**config.mk**
```make
export PLATFORM = asap7
export DESIGN_NAME = mul_sequencer
export DESIGN_NICKNAME = d
export VERILOG_FILES = /design/src/rtl/mul_sequencer.sv
export SDC_FILE = /design/constraint.sdc
export NUM_CORES = 1
export LEC_CHECK = 0
export ABC_AREA = 1
export BUFFER_PORTS_ARGS = -buffer_cell BUFx4_ASAP7_75t_R
export CAP_MARGIN = 10
export CORE_ASPECT_RATIO = 0.7
export CORE_MARGIN = 1.5
export CORE_UTILIZATION = 52
export CORNER = BC
export DETAILED_ROUTE_END_ITERATION = 12
export HOLD_SLACK_MARGIN = 15.0
export PLACE_DENSITY_LB_ADDON = 0.05
export SLEW_MARGIN = 0
export SYNTH_ARGS = -nofsm -noshare
export SYNTH_HDL_FRONTEND = slang
export SYNTH_SLANG_ARGS = --single-unit
```
**constraint.sdc**
```tcl
# times in ps, capacitances in fF
create_clock -name clk -period 220 [get_ports clk]
set_input_delay 0 -clock clk [delete_from_list [all_inputs] [get_ports clk]]
set_output_delay 0 -clock clk [all_outputs]
set_load 10 [all_outputs]
```
**src/rtl/mul_sequencer.sv**
```systemverilog
// mul_sequencer: EX-stage controller for the iterative M-extension multiplier.
// It accepts a multiply from EX and stalls EX while the op runs. It issues a
// one-cycle start to the multiplier, waits for done (bounded by a timeout), and
// returns the result with its rd to writeback. A one-entry value-tagged result
// cache lets a repeated identical multiply complete without re-running the
// multiplier. After a flush it drains a multiply that is still in flight.
//
// Ports
//   clk, rst                 clock (rising edge), async active-low reset
//   ex_valid, ex_mul_op,     op request from EX (fields stable while stall_ex)
//   ex_rs1, ex_rs2, ex_rd
//   flush                    kill the current op
//   stall_ex                 hold EX (combinational)
//   wb_valid, wb_rd, wb_data one-cycle writeback strobe with rd and result
//   mul_err                  one-cycle pulse when an op times out (with RESP)
//   mul_start                start pulse to the multiplier
//   mul_opcode, mul_op1,     registered op/operands to the multiplier
//   mul_op2
//   mul_done, mul_result     completion and result from the multiplier
//
// state | meaning
// IDLE  | waiting for an op from EX; cache lookup happens here
// ISSUE | start pulse to the multiplier, timeout counter cleared
// WAIT  | waiting for mul_done or timeout
// RESP  | writeback strobe (suppressed by flush)
// DRAIN | flushed op still in the multiplier; wait for done/timeout, discard

module mul_sequencer #(
    parameter int TIMEOUT_CYCLES = 40,
    parameter bit CACHE_EN       = 1'b1
) (
    input  logic        clk,
    input  logic        rst,
    input  logic        ex_valid,
    input  logic [1:0]  ex_mul_op,
    input  logic [31:0] ex_rs1,
    input  logic [31:0] ex_rs2,
    input  logic [4:0]  ex_rd,
    input  logic        flush,
    output logic        stall_ex,
    output logic        wb_valid,
    output logic [4:0]  wb_rd,
    output logic [31:0] wb_data,
    output logic        mul_err,
    output logic        mul_start,
    output logic [1:0]  mul_opcode,
    output logic [31:0] mul_op1,
    output logic [31:0] mul_op2,
    input  logic        mul_done,
    input  logic [31:0] mul_result
);

    localparam int CW = $clog2(TIMEOUT_CYCLES + 1);
    localparam logic [CW-1:0] LIMIT = CW'(TIMEOUT_CYCLES);

    typedef enum logic [2:0] {
        IDLE  = 3'd0,
        ISSUE = 3'd1,
        WAIT  = 3'd2,
        RESP  = 3'd3,
        DRAIN = 3'd4
    } state_t;

    state_t state, state_next;

    logic [CW-1:0] cnt;
    logic          cache_valid;
    logic [1:0]    cache_op;
    logic [31:0]   cache_rs1;
    logic [31:0]   cache_rs2;
    logic [31:0]   cache_data;

    logic accept;
    logic hit;
    logic timeout;

    assign accept  = (state == IDLE) && ex_valid && !flush;
    assign hit     = CACHE_EN && cache_valid && (cache_op == ex_mul_op) &&
                     (cache_rs1 == ex_rs1) && (cache_rs2 == ex_rs2);
    assign timeout = (cnt == LIMIT);

    always_ff @(posedge clk or negedge rst) begin
        if (!rst) begin
            state <= IDLE;
        end else begin
            state <= state_next;
        end
    end

    // Flush outranks mul_done, and mul_done outranks timeout in the same cycle.
    always_comb begin
        state_next = state;
        stall_ex   = ex_valid;
        mul_start  = 1'b0;
        wb_valid   = 1'b0;
        case (state)
            IDLE: begin
                if (accept) begin
                    state_next = hit ? RESP : ISSUE;
                end
            end
            ISSUE: begin
                mul_start  = 1'b1;
                state_next = flush ? DRAIN : WAIT;
            end
            WAIT: begin
                if (flush) begin
                    state_next = DRAIN;
                end else if (mul_done || timeout) begin
                    state_next = RESP;
                end
            end
            RESP: begin
                stall_ex   = 1'b0;
                wb_valid   = !flush;
                state_next = IDLE;
            end
            DRAIN: begin
                if (mul_done || timeout) begin
                    state_next = IDLE;
                end
            end
            default: begin
                state_next = IDLE;
            end
        endcase
    end

    always_ff @(posedge clk or negedge rst) begin
        if (!rst) begin
            cnt         <= '0;
            cache_valid <= 1'b0;
            cache_op    <= '0;
            cache_rs1   <= '0;
            cache_rs2   <= '0;
            cache_data  <= '0;
            wb_rd       <= '0;
            wb_data     <= '0;
            mul_err     <= 1'b0;
            mul_opcode  <= '0;
            mul_op1     <= '0;
            mul_op2     <= '0;
        end else begin
            mul_err <= 1'b0;
            case (state)
                IDLE: begin
                    if (accept) begin
                        wb_rd <= ex_rd;
                        if (hit) begin
                            wb_data <= cache_data;
                        end else begin
                            mul_opcode <= ex_mul_op;
                            mul_op1    <= ex_rs1;
                            mul_op2    <= ex_rs2;
                        end
                    end
                end
                ISSUE: begin
                    cnt <= '0;
                end
                WAIT: begin
                    if (!timeout) begin
                        cnt <= cnt + 1'b1;
                    end
                    if (!flush) begin
                        if (mul_done) begin
                            wb_data     <= mul_result;
                            cache_valid <= 1'b1;
                            cache_op    <= mul_opcode;
                            cache_rs1   <= mul_op1;
                            cache_rs2   <= mul_op2;
                            cache_data  <= mul_result;
                        end else if (timeout) begin
                            wb_data <= '0;
                            mul_err <= 1'b1;
                        end
                    end
                end
                DRAIN: begin
                    // Keeps counting from WAIT so the bound is measured from issue.
                    if (!timeout) begin
                        cnt <= cnt + 1'b1;
                    end
                end
                default: begin
                end
            endcase
        end
    end

endmodule

```
# After elaboration in Yosys (flattened, before gate mapping)
# Cells that the tools add are included.
[op_classes] reduce_logical=17 add_sub_neg=1 bitwise_logic=2 n_eq_ne=15 mux=22
[ops] cell="32-bit two-way mux" n=5
[ops] cell="32-bit equality test" n=2
[ops] cell="32-bit one-hot mux with 2 select lines" n=1
[ops] cell="3-bit two-way mux" n=5
[ops] cell="3-bit one-hot mux with 4 select lines" n=1
[ops] cell="6-bit one-hot mux with 2 select lines" n=1
[ops] cell="2-bit inequality test, second input constant" n=5
[ops] cell="3-bit AND reduction" n=3
[ops] cell="1-bit two-way mux" n=7
[ops] cell="6-bit by 1-bit adder with 6-bit output, second input constant" n=1
[ops] cell="3-bit by 2-bit equality test with 1-bit output, second input constant" n=2
[ops] cell="6-bit equality test, second input constant" n=1
[ops] cell="6-bit two-way mux" n=1
[ops] cell="3-bit inequality test, second input constant" n=2
[ops] cell="1-bit logical AND" n=5
[ops] cell="5-bit AND reduction" n=1
[ops] cell="2-bit AND reduction" n=2
[ops] cell="2-bit nonzero test" n=2
[ops] cell="3-bit by 1-bit equality test with 1-bit output, second input constant" n=1
[ops] cell="3-bit equality test, second input constant" n=1
[ops] cell="3-bit logical NOT" n=1
[ops] cell="2-bit equality test" n=1
[ops] cell="2-bit two-way mux" n=1
[ops] cell="1-bit NOT" n=2
[ops] cell="other kinds (3)" n=3
[totals] elab_cells=70 in_bits=108 register_bits=212 out_inout_bits=107

# Longest topological paths before layout
[depth] depth_word=7 mapped_depth=15 depth_no_buf=13

# Least setup slack after synthesis
# No wires, ideal clock.
[synth_path] path_kind="reg-to-reg" startpoint="register cache_op[1]" endpoint="register mul_opcode[1]" stages_incl_launch_ff=15 path_slack_ps=-8.9 required_ps=205.2 arrival_ps=214.2 period_less_slack_ps=228.9 setup_time_ps=14.8 path_buffers=3 cell_sequence="DFFASRHQNx1 > INVx1 > NAND2x1 > NAND2x1 > INVx1 > NAND2x1 > NOR2x1 > INVx1 > NOR2x1 > NAND2x1 > OA21x2 > BUFx3 > BUFx6f > BUFx6f > OA21x2"
[synth_via] elab_chain_cells=6
[synth_lines] element="start, declared" line_no="68" source="logic [1:0] cache_op;"
[synth_lines] element="start signal, assigned" line_no="169" source="cache_op <= mul_opcode;"
[synth_lines] element="2-bit equality test" line_no="78" source="assign hit = CACHE_EN && cache_valid && (cache_op == ex_mul_op) &&"
[synth_lines] element="1-bit logical AND (2 in a row)" line_no="78"
[synth_lines] element="1-bit logical AND" line_no="79" source="(cache_rs1 == ex_rs1) && (cache_rs2 == ex_rs2);"
[synth_lines] element="1-bit NOT (no line)"
[synth_lines] element="3-bit AND reduction (no line)"
[synth_lines] element="end signal, assigned" line_no="152" source="mul_opcode <= ex_mul_op;"
[synth_lines] element="end, declared" line_no="46" source="output logic [1:0] mul_opcode,"
# No other way between the ends.
# A chain may end at the register's enable or synchronous reset.

# Final worst setup path
[layout_path] startpoint="register cache_rs2[3]" endpoint="register mul_op2[23]"
[layout_via] elab_chain_cells=4
[layout_lines] element="start, declared" line_no="70" source="logic [31:0] cache_rs2;"
[layout_lines] element="start signal, assigned" line_no="171" source="cache_rs2 <= mul_op2;"
[layout_lines] element="32-bit equality test" line_no="79"
[layout_lines] element="1-bit logical AND" line_no="79"
[layout_lines] element="1-bit NOT (no line)"
[layout_lines] element="3-bit AND reduction (no line)"
[layout_lines] element="end signal, assigned" line_no="154" source="mul_op2 <= ex_rs2;"
[layout_lines] element="end, declared" line_no="48" source="output logic [31:0] mul_op2,"
# No other way between the ends.

==> run summary <==
### Outcome
* **result of the run** finished, violations left
* **failing checks** negative setup slack

### Global routing
* **first-pass GRT wire length** 6574 µm
* **via count of the first global-routing pass** 12,810
* **maximum number of pins on one net before global-route repair** 50
* **GRT Residual Overflow** 0
* **global router's overall resource usage** 11.58%

### STA
* **slack of the critical path** -30.56 ps
* **setup clock skew after layout** 6.251 ps
* **setup violators final** 98
* **Slew @ Worst Pin** 196.8 ps
* **crit path time final** 250.6 ps
* **number of slew-limit violations in the final report** 0
* **max_slew headroom** 38.50%
* **unrepaired setup endpoints after global routing** yes
* **final count of hold timing violations** 0
* **maximum frequency from static timing analysis** 3991 MHz
* **final sum of negative setup slack** -2454 ps
* **final cycle utilization of the critical path** 113.9%

### Placement
* **Final HPWL DP** 2666 µm
* **final weighted congestion in routability-driven placement** 0.5762
* **setup slack after placement** -19.18 ps
* **Buffers on Ports** 214
* **placed instance count** 1,722
* **Placement Cell Area** 206.3 µm²

### Routing
* **aggregate routed wire length** 5155 µm
* **number of remaining DRC errors** 0
* **drt via density** 6.334
* **count of antenna-violating nets left after detailed routing** 0
* **first-pass detailed-route iteration total** 4
* **detailed-route via count** 15,490
* **First DRT Iteration DRCs** 207
* **detail-routed net length per standard cell** 2.108 µm

### Layout
* **Layout Cell Area excl Fill** 268.8 µm²
* **fraction of final layout cells sized beyond drive strength 1** 52.40%
* **antenna cells** 0
* **synthesis-to-layout area growth** 65.22%
* **Non-Filler Instances** 2,446
* **# nets final** 2,433

### Yosys
* **area fraction of the dominant cell type after synthesis** 49.40%
* **netlist area before placement** 162.7 µm²
* **cell types with the largest area share after synthesis** DFFASRHQNx1 (49%), NAND2x1 (8.9%), NOR2x1 (7.7%)
* **distinct cell type count after synthesis** 25
* **Async SR Flop Fraction** 100.0%
* **Primary FF master, synth** DFFASRHQNx1
* **post-synthesis cell type with the largest combined area** DFFASRHQNx1
* **sequential-to-total area share from yosys stat** 49.40%
* **flip-flop and latch count after synthesis** 212
* **total of warnings raised by yosys** 1
* **most used standard cell by instance count after synthesis** DFFASRHQNx1
* **commonest cells in the netlist** DFFASRHQNx1 (212), INVx1 (166), NAND2x1 (165), NOR2x1 (143), AO21x1 (110)
* **post-synthesis instance total** 1,114
* **average cell area after synthesis** 0.1460 µm²

### Worst setup path
* **Worst setup endpoint** mul_op2[23]
* **number of cells on the worst reg-to-reg path** 12
* **Worst path most repeated cell** NAND2x1
* **data arrival time of the worst path** 306 ps
* **classification of the worst setup path** reg -> reg
* **CP peak stage delay** 48 ps
* **CP Cell Sequence** XOR2x2 > AND2x2 > NAND2x1 > NOR2x1 > NAND2x1 > INVx1 > NAND2x1 > OA21x2 > BUFx6f > BUFx12f > NAND2x1 > OAI21x1
* **critical path's slowest cell** DFFASRHQNx1
* **worst r2r dst** mul_op2[23]
* **worst endpoint required time** 276 ps
* **register-to-register setup slack** -31 ps
* **Max Fanout on Critical Path** 8
* **CP startpoint kind** flip-flop
* **Reg2Reg Launch Point** cache_rs2[3]
* **source of the critical timing path** cache_rs2[3]
* **capturing element type of the critical path** flip-flop

### Pwr
* **share of total power in the clock network** 11.7%
* **net switching power** 4.487 mW
* **net switching fraction of the power** 43.12%
* **design internal power** 5.918 mW
* **share of power burned in registers** 28.8%
* **power density normalized to cell area** 38,710 nW/µm²
* **Peak VDD IR** 20.29 mV
* **Static Leakage** 148.2 nW
* **Comb power frac** 59.4%

### CTS
* **Clock Tree Buf Depth** 3
* **root buffer cell** BUFx4
* **Inserted Clock Buffers** 25
* **count of H-tree levels built during CTS** 1
* **Clock Latency Late Sink** 74 ps
* **total number of clock tree sinks** 212
* **clock-pin slew reported for the worst setup and hold paths after clock tree synthesis** 14 ps
* **CTS tree** done

### Die
* **IO Count** 215
* **x dimension of the die** 24.14 µm
* **standard-cell row count** 54
* **core area** 307.8 µm²
* **initial core utilization** 52.85%
* **die footprint** 429.6 µm²
* **height of the die** 17.80 µm

### Job
* **Max Cap Viol** 0

### Min path
* **worst min-delay path category** in -> async

==> area by class of cell <==
| cell class | count | area, µm² |
|---|---|---|
| flip-flops and latches | 212 | 80.37 |
| multi-input cells | 679 | 74.15 |
| clock buffers | 39 | 5.949 |
| tie cells | 212 | 9.273 |
| repair buffers | 1029 | 88.30 |
| well taps | 108 | 3.149 |
| fillers | 1117 | 39.06 |
| inverters | 166 | 7.275 |
| clock inverters | 1 | 0.3208 |
==> worst max-delay path, delay by kind of cell, from the launching register on <==
family	cells	cell delay [ps]
DFF	1	48
buffers and inverters	3	47
and+or+nand+nor	6	72
xor gates and xnor gates	1	25
AOI/OAI and AO/OA	2	33
==> power groups by stage <==
stage | Combinational, mW | Clock, mW | Sequential, mW
finish | 6.18 | 1.22 | 3.00
global route | 6.36 | 1.26 | 3.03
CTS | 5.86 | 1.21 | 2.97
detailed placement | 5.53 | 0 | 3.00
global placement | 5.50 | 0 | 2.98
floorplan | 4.05 | 0 | 2.98
==> logic make-up (layout without fill, tap and decap cells) <==
kind of cell	after synthesis	count (layout)	share of synthesized area, %
DFF	212	212	49.40
other	1	212	0.02689
buffers and inverters	222	1235	7.295
xor gates and xnor gates	76	76	7.492
AOI/OAI and AO/OA	255	255	16.60
and+or+nand+nor	348	348	19.19
==> through the flow <==
step	power, mW	utilization, %	hold WS [ps]
finish	10.41	87.31	13.74
global route	10.65	87.31	14.01
CTS	10.04	79.24	-34.04
detailed placement	8.529	67.01	18.44
global placement	8.480	67.01	19.43
floorplan	7.030	-	-16.90
==> per-layer routing <==
metal  up-vias  global-route usage, %  routed length (µm)
M3        1321                  23.16                2690
M6           4                      0                   1
M4         241                  3.189                 681
M1        5662                      -                   -
M5           5                  3.461                 236
M2        8260                  27.10                1540
M7           -                      0                   5
==> cell usage in the layout (no fill, tap or decap), types with 23 or more instances in the layout <==
cell type / instances
BUFx2: 670
BUFx4: 216
DFFASRHQNx1: 212
TIEHIx1: 212
INVx1: 165
NOR2x1: 142
AO21x1: 110
NAND2x1: 108
BUFx3: 103
OAI21x1: 99
NAND2x2: 57
XOR2x2: 42
XNOR2x2: 34
AO22x1: 32
BUFx8: 28
BUFx6f: 23
==> flip-flops by register name, summed over array words and instances (netlist names) <==
| register | cells |
|---|---|
| cache_rs1 | 32 |
| mul_op1 | 32 |
| cache_valid | 1 |
| mul_err | 1 |
| cache_op | 2 |
| wb_rd | 5 |
| mul_opcode | 2 |
| mul_op2 | 32 |
| wb_data | 32 |
| cache_data | 32 |
| state | 3 |
| cache_rs2 | 32 |
| cnt | 6 |
==> timing repair <==
item / 4_1_cts / 5_1_grt
pin swaps: 31 / 35
endpoints found under the setup margin: 99 / 103
cloned: 7 / 3
endpoints found under the hold margin: 418 / 75
gates resized for setup: 68 / 43
hold buffers: 358 / 305
setup buffers: 10 / 1
==> worst min path at each step <==
| stage | start | slack, ps | end |
|---|---|---|---|
| floorplan | rst | -17 | cache_data[0] |
| global placement | rst | 19 | wb_data[21] |
| detailed placement | rst | 18 | wb_data[21] |
| CTS | ex_rs1[0] | -34 | mul_op1[0] |
| global route | ex_rd[0] | 14 | wb_rd[0] |
| finish | rst | 14 | wb_data[23] |
Power figures use the tool's default switching activity.
